File: src/rtl/wb_port_arbiter.sv
// Register-file write-port arbiter between the in-order pipeline writeback and a
// long-latency unit whose results wait in a small in-order queue.
module wb_port_arbiter #(
    parameter int DATA_W       = 32,
    parameter int RADDR_W      = 5,
    parameter int DEPTH        = 2,
    parameter int STARVE_LIMIT = 4
) (
    input  logic                       clk,
    input  logic                       rst_n,
    input  logic                       pipe_we_i,
    input  logic [RADDR_W-1:0]         pipe_rd_i,
    input  logic [DATA_W-1:0]          pipe_data_i,
    input  logic                       llu_valid_i,
    input  logic [RADDR_W-1:0]         llu_rd_i,
    input  logic [DATA_W-1:0]          llu_data_i,
    output logic                       llu_ready_o,
    output logic                       stall_o,
    output logic                       rf_we_o,
    output logic [RADDR_W-1:0]         rf_waddr_o,
    output logic [DATA_W-1:0]          rf_wdata_o,
    output logic [$clog2(DEPTH+1)-1:0] llu_pending_o
);

    localparam int PTR_W  = (DEPTH > 1) ? $clog2(DEPTH) : 1;
    localparam int CNT_W  = $clog2(DEPTH + 1);
    localparam int WAIT_W = $clog2(STARVE_LIMIT + 1);

    typedef enum logic {NORMAL, FORCE} state_t;

    state_t              state, state_nxt;
    logic                q_live [DEPTH];
    logic [RADDR_W-1:0]  q_rd   [DEPTH];
    logic [DATA_W-1:0]   q_data [DEPTH];
    logic [PTR_W-1:0]    rd_ptr, wr_ptr;
    logic [CNT_W-1:0]    count;
    logic [WAIT_W-1:0]   wait_cnt, wait_nxt;

    logic q_empty, head_live, head_dead, push, pipe_req;
    logic grant_pipe, grant_head, pop, push_killed;

    function automatic logic [PTR_W-1:0] ptr_inc(input logic [PTR_W-1:0] p);
        return (p == PTR_W'(DEPTH - 1)) ? '0 : p + 1'b1;
    endfunction

    assign q_empty     = (count == '0);
    assign head_live   = ~q_empty & q_live[rd_ptr];
    assign head_dead   = ~q_empty & ~q_live[rd_ptr];
    assign llu_ready_o = (count < CNT_W'(DEPTH));
    assign push        = llu_valid_i & llu_ready_o & (llu_rd_i != '0);
    assign stall_o     = (state == FORCE);
    assign pipe_req    = pipe_we_i & (pipe_rd_i != '0) & ~stall_o;
    // The pipe write is younger than any queued LLU result, so it wins the WAW race.
    assign push_killed = grant_pipe & (llu_rd_i == pipe_rd_i);
    assign llu_pending_o = count;

    always_comb begin
        grant_pipe = 1'b0;
        grant_head = 1'b0;
        pop        = 1'b0;
        state_nxt  = state;
        wait_nxt   = wait_cnt;
        case (state)
            NORMAL: begin
                grant_pipe = pipe_req;
                grant_head = ~pipe_req & head_live;
                pop        = grant_head | head_dead;
                if (head_live && !grant_head && wait_cnt == WAIT_W'(STARVE_LIMIT - 1))
                    state_nxt = FORCE;
            end
            FORCE: begin
                grant_head = head_live;
                pop        = ~q_empty;
                state_nxt  = NORMAL;
            end
            default: state_nxt = NORMAL;
        endcase
        if (pop || q_empty)
            wait_nxt = '0;
        else if (head_live && !grant_head)
            wait_nxt = wait_cnt + 1'b1;
    end

    always_ff @(posedge clk or negedge rst_n) begin
        if (!rst_n) begin
            state      <= NORMAL;
            wait_cnt   <= '0;
            rd_ptr     <= '0;
            wr_ptr     <= '0;
            count      <= '0;
            rf_we_o    <= 1'b0;
            rf_waddr_o <= '0;
            rf_wdata_o <= '0;
        end else begin
            state    <= state_nxt;
            wait_cnt <= wait_nxt;
            if (push) wr_ptr <= ptr_inc(wr_ptr);
            if (pop)  rd_ptr <= ptr_inc(rd_ptr);
            case ({push, pop})
                2'b10:   count <= count + 1'b1;
                2'b01:   count <= count - 1'b1;
                default: count <= count;
            endcase
            rf_we_o <= grant_pipe | grant_head;
            if (grant_pipe) begin
                rf_waddr_o <= pipe_rd_i;
                rf_wdata_o <= pipe_data_i;
            end else if (grant_head) begin
                rf_waddr_o <= q_rd[rd_ptr];
                rf_wdata_o <= q_data[rd_ptr];
            end
        end
    end

    // Queue storage carries no reset; count gates every read of it.
    always_ff @(posedge clk) begin
        for (int i = 0; i < DEPTH; i++) begin
            if (grant_pipe && q_rd[i] == pipe_rd_i)
                q_live[i] <= 1'b0;
        end
        if (push) begin
            q_live[wr_ptr] <= ~push_killed;
            q_rd[wr_ptr]   <= llu_rd_i;
            q_data[wr_ptr] <= llu_data_i;
        end
    end

endmodule

File: config.mk
export PLATFORM = asap7
export DESIGN_NAME = wb_port_arbiter
export DESIGN_NICKNAME = d
export VERILOG_FILES = /design/src/rtl/wb_port_arbiter.sv
export SDC_FILE = /design/constraint.sdc
export NUM_CORES = 1
export LEC_CHECK = 0
export BUFFER_PORTS_ARGS = -buffer_cell BUFx4_ASAP7_75t_R
export CORE_UTILIZATION = 59
export CORNER = BC
export CTS_CLUSTER_DIAMETER = 10
export CTS_CLUSTER_SIZE = 20
export DETAILED_ROUTE_END_ITERATION = 8
export HOLD_SLACK_MARGIN = 2.0
export PLACE_DENSITY = 0.9
export RECOVER_POWER = 50
export SLEW_MARGIN = 20
export SYNTH_ARGS = -nofsm -noshare
export SYNTH_HDL_FRONTEND = slang
export SYNTH_SLANG_ARGS = --single-unit
File: constraint.sdc
# times in ps, capacitances in fF
create_clock -name clk -period 383 [get_ports clk]
set_clock_uncertainty 5 [all_clocks]
set_input_delay 38.3 -clock clk [delete_from_list [all_inputs] [get_ports clk]]
set_output_delay 38.3 -clock clk [all_outputs]
set_load 5 [all_outputs]
==> results.yml, run 1 <==
min_path:
  holdPathStages: 3
  hold_class: "input pin to flip-flop"
logic_synthesis:
  yosysUniqueCellTypes: 38
  synth_compound_area_frac: 0.228
  synth_comb_area_leader: "compound AO/OA/AOI/OAI gates"
  synth_xor_area_frac: 0.0338
  synth_area_um2: 90.6
  yosysSeqAreaShare: 0.437
  syn-mean-instance-area_um2: 0.142
  synthCells: 637
  ys_ff_latch: 122
  yosys_warnings: 1
  synth_adder_area_share: 0
  synth-simple-area-share: 0.210
floorplan:
  row_count: 45
  initial_core_util: 0.603
  ios: 120
  die_w_um: 14.4
  core_area_um2: 150
  die_h_um: 14.4
  dieArea_um2: 207
critical_path:
  cp_num_cells: 5
  critPathBufInv: 2
  arrival_ps: 343
  crit_type: "flip-flop to flip-flop"
  cp.required_ps: 429
  worst_path_max_delay_cell: "NAND2x1"
  worstPathCellList: "AND3x1, BUFx2, NAND2x1, BUFx3, AO21x1"
  ff2ff_path_depth: 5
  worstSetupEndpointType: "flip-flop"
  critPathLaunchType: "flip-flop"
  cp_max_fo: 38
  path_delay_family: "simple AND/OR/NAND/NOR gates"
  max_stage_delay_ps: 72
cts:
  postCtsSetupRepairBufs: 0
  insertion_delay_ps: 61
  ctsLongestPathBuffers: 2
  hold_buffers: 42
  cts-resized-gates: 0
  cts_num_sinks: 122
  clkSlewWorstSetupHoldPaths_ps: 10
  clockRootBuffer: "BUFx4"
  tritoncts: "done"
  cts_max_level: 4
  numCtsBuffers: 17
finish:
  finish.net_count: 907
  final_common_cell: "BUFx4"
  num_antenna_cells: 0
  fin_util: 0.745
  final_cell_mix: "BUFx4, INVx1, DFFHQNx1, AO21x1, NOR2x1"
  drive_gt1_frac: 0.439
  postLayoutCellArea_um2: 112
  n_fill_cell: 625
  syn_to_final_growth_pct: 23.5
sta:
  hold_violations: 0
  timing.setup.tns_ps: 0
  relSlewSlack: 0.279
  fmax_ghz: 3.36
  setup-violations-final: 0
  period_share: 0.776
  period_minus_slack_ps: 297
  max_slew.worst_pin.slew_ps: 231
  fin_ws_ps: 85.7
  drv_slew: 0
  rsz0062_at_grt: "false"
  hold_slack_ps: 4.03
drt:
  wl_um: 1900
  wl_per_cell_um: 2.04
  drcViolationCount: 0
  routed_via_density: 6.91
  vias: 6438
  dr.pass1.iters: 4
  antenna_left: 0
  drt_iter0_drc: 140
grt:
  use_m2: 0.242
  gr-max-usage-layer: "M2"
  grt_overflow: 0
  grt_pass1_wl_um: 3040
  grt_pass1_vias: 6218
  grt_start_max_net_pins: 45
  grtUsagem4: 0.0343
  grt.m3_usage: 0.239
  grt_usage: 0.114
pwr:
  total_leakage_power_nw: 63.9
  irDropWorstVdd_uv: 7570
  power.density_nw_per_um2: 27000
placed_design:
  hpwl_um: 1250
  place_ws_ps: 92.2
  io_buffer_count: 119
  gp_congestion: 0.567
  placed_area_um2: 104
outcome:
  status: "finished clean"
job:
  drv_cap: 0
routing by layer:
layer,vias to the layer above,wire length [um]
M7,-,0
M4,77,205
M5,0,72
M6,0,0
M1,2435,-
M3,482,970
M2,3444,650
sequential cells by signal, indices dropped and copies added, names as in the netlist:
signal	flops
q_live	2
wait_cnt	3
q_data	64
wr_ptr	1
q_rd	10
rf_waddr_o	5
rf_wdata_o	32
rd_ptr	1
rf_we_o	1
stall_o	1
llu_pending_o	2
stage by stage:
stage | total power, W | cells
floorplan | 0.00228 | 682
global placement | 0.00244 | 854
detailed placement | 0.00247 | 854
CTS | 0.00302 | 928
global route | 0.00311 | 932
finish | 0.00302 | 932
report_power, final:
| group | leakage, nW | switching [W] | internal [W] |
|---|---|---|---|
| combinational | 42.0 | 0.000719 | 0.000707 |
| sequential | 17.3 | 0.000179 | 0.000880 |
| clock | 4.62 | 0.000196 | 0.000342 |
cell type report:
cell class | count | area (um2) | share of cell area
Clock buffer | 28 | 4.86 | 0.0434
Tie cell | 46 | 2.01 | 0.0180
Clock inverter | 4 | 0.292 | 0.00260
Inverter | 81 | 3.56 | 0.0318
Timing Repair Buffer | 174 | 16.4 | 0.147
Tap cell | 90 | 2.62 | 0.0234
Multi-Input combinational cell | 387 | 42.6 | 0.381
Sequential cell | 122 | 39.6 | 0.354
kinds of logic (layout without fill, tap and decap cells):
family	count (synthesis)	in the layout
buffers and inverters	127	287
AO/OA/AOI/OAI	163	163
XOR/XNOR	19	19
flip-flops	122	122
AND/OR/NAND/NOR	205	205
other	1	46
final timing paths:
kind                                              start                         end  slack, ps
min                                       llu_data_i[7]      q_data[1][7]$_DFFE_PP_          4
max                        llu_pending_o[1]$_DFFE_PN0P_      q_data[0][2]$_DFFE_PP_         86
max reg2reg                llu_pending_o[1]$_DFFE_PN0P_      q_data[0][2]$_DFFE_PP_         86
max in group asynchronous                         rst_n  rf_wdata_o[20]$_DFFE_PN0P_        286
min in group asynchronous                         rst_n  rf_wdata_o[25]$_DFFE_PN0P_         20
min reg2reg                       wait_cnt[2]$_DFF_PN0_           stall_o$_DFF_PN0_         39
tightest hold or removal path, stage by stage:
cell and delay [ps]:
BUFx2 10, BUFx4 17, AO21x1 15
cells in the mapped netlist:
cell | number | area share
INVx2 | 1 | 0.00064
XNOR2x2 | 7 | 0.012
NAND2x1 | 38 | 0.037
OA21x2 | 5 | 0.0056
AO21x2 | 11 | 0.012
NAND3x2 | 1 | 0.0032
OR3x1 | 1 | 0.00097
OA31x2 | 36 | 0.087
DFFASRHQNx1 | 46 | 0.19
XNOR2x1 | 1 | 0.0019
BUFx6f | 9 | 0.014
NOR2x2 | 10 | 0.016
AO21x1 | 66 | 0.064
OAI21x1 | 2 | 0.0026
NAND2x2 | 1 | 0.0016
NOR2x1 | 65 | 0.063
DFFHQNx1 | 76 | 0.24
NAND3x1 | 1 | 0.0018
AO33x2 | 1 | 0.0016
OR4x1 | 2 | 0.0023
OA22x2 | 1 | 0.0016
OA211x2 | 39 | 0.050
OR2x2 | 37 | 0.036
AOI211x1 | 1 | 0.0019
AND2x2 | 4 | 0.0039
TIEHIx1 | 1 | 0.00048
AOI21x1 | 1 | 0.0013
BUFx12f | 2 | 0.0058
XOR2x2 | 11 | 0.019
AND3x1 | 39 | 0.038
BUFx3 | 11 | 0.011
AND4x1 | 1 | 0.0011
AND5x1 | 1 | 0.0013
BUFx2 | 21 | 0.017
OR5x1 | 3 | 0.0039
BUFx4f | 3 | 0.0039
AND4x2 | 1 | 0.0013
INVx1 | 80 | 0.039
Power figures use the tool's default switching activity.
==> run 2, diff against run 1 <==
--- a/config.mk
+++ b/config.mk
@@ -6,13 +6,13 @@
 export NUM_CORES = 1
 export LEC_CHECK = 0
 export BUFFER_PORTS_ARGS = -buffer_cell BUFx4_ASAP7_75t_R
-export CORE_UTILIZATION = 59
+export CORE_UTILIZATION = 57
 export CORNER = BC
 export CTS_CLUSTER_DIAMETER = 10
 export CTS_CLUSTER_SIZE = 20
 export DETAILED_ROUTE_END_ITERATION = 8
 export HOLD_SLACK_MARGIN = 2.0
-export PLACE_DENSITY = 0.9
+export PLACE_DENSITY = 0.88
 export RECOVER_POWER = 50
 export SLEW_MARGIN = 20
 export SYNTH_ARGS = -nofsm -noshare
==> constraint.sdc (replaced) <==
# times in ps, capacitances in fF
create_clock -name clk -period 307 [get_ports clk]
set_clock_uncertainty 5 [all_clocks]
set_input_delay 30.7 -clock clk [delete_from_list [all_inputs] [get_ports clk]]
set_output_delay 30.7 -clock clk [all_outputs]
set_load 5 [all_outputs]
==> results.yml, run 2 (synthesis gave the netlist of run 1 again) <==
sta:
  hold_violations: 0
  period_minus_slack_ps: 241
  relSlewSlack: 0.285
  period_share: 0.783
  drv_slew: 0
  setup-violations-final: 0
  rsz0062_at_grt: "false"
  timing.setup.tns_ps: 0
  max_slew.worst_pin.slew_ps: 229
  fmax_ghz: 4.16
drt:
  wl_um: 1970
  wl_m3_um: 1040
  drt_iter0_drc: 162
  wl_per_cell_um: 1.94
  m2_length_um: 668
  dr.pass1.iters: 4
  wl_m4_um: 209
  routed_via_density: 6.78
  drcViolationCount: 0
  antenna_left: 0
  vias: 6872
finish:
  regMostFlops: "q_data"
  syn_to_final_growth_pct: 30.7
  postLayoutCellArea_um2: 118
  finish.net_count: 987
  multiInputGateArea_um2: 42.6
  regArea_um2: 39.6
  final_common_cell: "BUFx2"
  drive_gt1_frac: 0.488
  largest_register_ffs: 64
  num_antenna_cells: 0
  final_cell_mix: "BUFx2, BUFx4, INVx1, DFFHQNx1, AO21x1"
  largest_registers: "q_data: 64 flops, rf_wdata_o: 32 flops, q_rd: 10 flops"
  n_fill_cell: 622
cts:
  cts-resized-gates: 0
  ctsLongestPathBuffers: 2
  cts_max_level: 4
  postCtsSetupRepairBufs: 0
  numCtsBuffers: 17
  insertion_delay_ps: 62
  clkSlewWorstSetupHoldPaths_ps: 11
  hold_buffers: 113
  cts_num_sinks: 122
  clockRootBuffer: "BUFx4"
  tritoncts: "done"
critical_path:
  crit_type: "flip-flop to flip-flop"
  cp.required_ps: 347
  arrival_ps: 281
  worstSetupEndpointType: "flip-flop"
  critPathLaunchType: "flip-flop"
  ff2ff_path_depth: 5
  cp_max_fo: 23
job:
  drv_cap: 0
placed_design:
  gp_congestion: 0.570
  hpwl_um: 1260
  placed_area_um2: 104
  io_buffer_count: 119
floorplan:
  initial_core_util: 0.580
  die_w_um: 14.6
  row_count: 46
  ios: 120
  dieArea_um2: 213
  core_area_um2: 156
  die_h_um: 14.6
pwr:
  p_clk_frac: 0.188
  seqPwrFrac: 0.344
  irDropWorstVdd_uv: 8760
  power.density_nw_per_um2: 32500
  total_leakage_power_nw: 68.3
  netSwitchingPower_w: 0.00138
  pwr-share-comb: 0.468
  p_int_w: 0.00248
  switching_share: 0.358
min_path:
  hold_class: "input pin to flip-flop"
  holdPathStages: 4
outcome:
  status: "finished clean"
grt:
  grt_usage: 0.115
  grt_start_max_net_pins: 47
  grt_overflow: 0
  grt_pass1_vias: 6643
  grt_pass1_wl_um: 3130
==> run 2: cell types whose count changed in the layout (fill, tap and decap cells not counted) <==
cell / change
BUFx12: +4
INVx3: -1
BUFx6f: +3
BUFx4: +1
BUFx4f: -3
BUFx3: -1
BUFx2: +78
BUFx8: -1
==> run 2: critical path: stages, from the launching register on <==
cell and delay [ps]:
DFFASRHQNx1 66, NAND2x2 22, OA211x2 46, BUFx6f 29
OA211x2 27, OA31x2 19
==> run 2: worst paths after layout <==
path / start / end / slack [ps]
worst max-delay path: rd_ptr$_DFFE_PN0P_ / rf_wdata_o[19]$_DFFE_PN0P_ / 66
worst min-delay path: llu_data_i[2] / q_data[0][2]$_DFFE_PP_ / 4
worst min register to register: q_data[0][2]$_DFFE_PP_ / q_data[0][2]$_DFFE_PP_ / 40
min in group asynchronous: rst_n / rf_wdata_o[16]$_DFFE_PN0P_ / 23
worst max register to register: rd_ptr$_DFFE_PN0P_ / rf_wdata_o[19]$_DFFE_PN0P_ / 66
max in group asynchronous: rst_n / rf_waddr_o[0]$_DFFE_PN0P_ / 235
==> run 2: power groups by stage <==
stage | Clock [W] | Sequential [W] | Combinational (W)
finish | 0.000725 | 0.00132 | 0.00180
global route | 0.000747 | 0.00134 | 0.00187
CTS | 0.000727 | 0.00132 | 0.00179
detailed placement | 0 | 0.00134 | 0.00175
global placement | 0 | 0.00133 | 0.00173
floorplan | 0 | 0.00130 | 0.00154
==> run 2: per-stage QoR <==
stage               total power, W  hold slack [ps]  worst slack, ps   util  cells
floorplan                  0.00284             8.80             97.8      -    682
global placement           0.00306             39.2             78.2  0.667    860
detailed placement         0.00309             39.4             74.5  0.667    860
CTS                        0.00384             2.09             70.7  0.755   1005
global route               0.00396             1.68             56.7  0.758   1014
finish                     0.00385             3.93             66.5  0.758   1014
==> run 2: per-layer routing <==
layer / part of all wire / up-vias / GRT usage
M7: 0 / - / 0
M1: - / 2595 / -
M4: 0.11 / 77 / 0.0353
M3: 0.53 / 460 / 0.248
M5: 0.029 / 0 / 0.0322
M6: 0 / 0 / 0
M2: 0.34 / 3740 / 0.240
==> run 2: area by class of cell <==
type	instances	area share
Tie cell	46	0.0170
Tap cell	92	0.0226
Sequential cell	122	0.334
Inverter	81	0.0300
Timing Repair Buffer	254	0.190
Clock inverter	3	0.00185
Multi-Input combinational cell	387	0.360
Clock buffer	29	0.0450
==> run 3, diff against run 2 <==
==> constraint.sdc (replaced) <==
# times in ps, capacitances in fF
create_clock -name clk -period 248 [get_ports clk]
set_clock_uncertainty 5 [all_clocks]
set_input_delay 24.8 -clock clk [delete_from_list [all_inputs] [get_ports clk]]
set_output_delay 24.8 -clock clk [all_outputs]
set_load 5 [all_outputs]
==> results.yml, run 3 (synthesis gave the netlist of run 1 again) <==
outcome:
  status: "finished clean"
cts:
  numCtsBuffers: 17
  clockRootBuffer: "BUFx4"
  cts-resized-gates: 0
  tritoncts: "done"
  ctsLongestPathBuffers: 2
  clkSlewWorstSetupHoldPaths_ps: 10
  insertion_delay_ps: 61
  cts_num_sinks: 122
  postCtsSetupRepairBufs: 0
  hold_buffers: 124
  cts_max_level: 4
placed_design:
  dp_cells: 862
  gp_congestion: 0.577
  hpwl_um: 1250
  io_buffer_count: 119
  place_ws_ps: 32.7
finish:
  n_fill_cell: 698
  final_cell_mix: "BUFx2, BUFx4, INVx1, DFFHQNx1, AO21x1"
  finish.net_count: 997
  num_antenna_cells: 0
  drive_gt1_frac: 0.496
  final_common_cell: "BUFx2"
  largest_registers: "q_data: 64 flops, rf_wdata_o: 32 flops, q_rd: 10 flops"
  syn_to_final_growth_pct: 31.2
  regMostFlops: "q_data"
  largest_register_ffs: 64
  fin_cells: 1024
pwr:
  seqPwrFrac: 0.345
  pwr-share-comb: 0.481
  switching_share: 0.362
  finalPower_w: 0.00474
  power.density_nw_per_um2: 39800
  p_clk_frac: 0.174
  irDropWorstVdd_uv: 11100
  p_int_w: 0.00302
  netSwitchingPower_w: 0.00171
  total_leakage_power_nw: 68.3
drt:
  drcViolationCount: 0
  antenna_left: 0
  routed_via_density: 6.78
  vias: 6944
  wl_um: 1980
  dr.pass1.iters: 4
  drt_iter0_drc: 140
  wl_per_cell_um: 1.94
critical_path:
  worstSetupEndpointType: "flip-flop"
  max_stage_delay_ps: 65
  arrival_ps: 267
  cp_max_fo: 38
  regToRegSetupSlack_ps: 21
  ff2ff_path_depth: 5
  crit_end: "rf_wdata_o[5]$_DFFE_PN0P_"
  cp.required_ps: 289
  crit_type: "flip-flop to flip-flop"
  worst_path_max_delay_cell: "DFFASRHQNx1"
  r2r-start: "rd_ptr$_DFFE_PN0P_"
  crit_top_cell: "OA211x2"
  critPathLaunchType: "flip-flop"
  startpoint: "rd_ptr$_DFFE_PN0P_"
  worstPathCellList: "NAND2x2, OA211x2, BUFx6f, OA211x2, OA31x2"
  r2r-end: "rf_wdata_o[5]$_DFFE_PN0P_"
grt:
  grt_overflow: 0
  grtUsagem4: 0.0314
  grt_usage: 0.117
  grt.m3_usage: 0.259
  grt_pass1_vias: 6986
  grt_start_max_net_pins: 49
  grt_pass1_wl_um: 3230
  use_m2: 0.238
  gr-max-usage-layer: "M3"
sta:
  period_minus_slack_ps: 227
  setup-violations-final: 0
  hold_violations: 0
  timing.setup.tns_ps: 0
  rsz0062_at_grt: "false"
  fmax_ghz: 4.41
  relSlewSlack: 0.465
  period_share: 0.915
  fin_ws_ps: 21.1
  drv_slew: 0
  max_slew.worst_pin.slew_ps: 171
  hold_slack_ps: 4.73
floorplan:
  initial_core_util: 0.580
  row_count: 46
  die_w_um: 14.6
  die_h_um: 14.6
  core_area_um2: 156
  dieArea_um2: 213
  ios: 120
min_path:
  hold_class: "input pin to flip-flop"
job:
  drv_cap: 0
==> run 3: metal layers <==
metal / wire length (um) / share of wire
M2: 650 / 0.33
M3: 1040 / 0.52
M4: 225 / 0.11
M5: 73 / 0.037
M6: 0 / 0
M7: 0 / 0
==> run 3: critical path, delay by kind of cell, from the launching register on <==
| kind | cells | cell delay (ps) |
|---|---|---|
| flip-flops | 1 | 65 |
| AND/OR/NAND/NOR | 1 | 22 |
| buffers and inverters | 1 | 23 |
| AO/OA/AOI/OAI | 3 | 76 |
==> run 3: area by class of cell <==
class,count,area (um2),share of cell area
clock buffers,28,4.80,0.0404
well taps,92,2.68,0.0226
repair buffers,264,23.2,0.195
flip-flops and latches,122,39.6,0.333
tie cells,46,2.01,0.0169
multi-input cells,387,42.7,0.360
inverters,81,3.56,0.0299
clock inverters,4,0.306,0.00258
==> run 3: worst min-delay path by stage <==
stage	from	to	slack, ps	cells after the start
after CTS	llu_data_i[10]	q_data[1][10]$_DFFE_PP_	2	4
after detailed placement	rst_n	rf_wdata_o[17]$_DFFE_PN0P_	39	1
after global routing	llu_valid_i	wr_ptr$_DFFE_PN0P_	2	4
final	llu_data_i[12]	q_data[1][12]$_DFFE_PP_	5	4
after global placement	rst_n	rf_wdata_o[16]$_DFFE_PN0P_	38	1
after floorplan	rst_n	llu_pending_o[0]$_DFFE_PN0P_	3	0
==> run 3: power groups by stage <==
stage / Clock (W) / Combinational [W] / Sequential, W
detailed placement: 0 / 0.00218 / 0.00165
finish: 0.000824 / 0.00228 / 0.00163
floorplan: 0 / 0.00190 / 0.00161
global placement: 0 / 0.00214 / 0.00164
CTS: 0.000825 / 0.00226 / 0.00163
global route: 0.000850 / 0.00236 / 0.00165
==> run 3: metrics by stage <==
| step | instance area [um2] | utilization |
|---|---|---|
| CTS | 119 | 0.759 |
| finish | 119 | 0.761 |
| floorplan | 92.6 | - |
| global route | 119 | 0.761 |
| global placement | 104 | 0.668 |
| detailed placement | 104 | 0.668 |
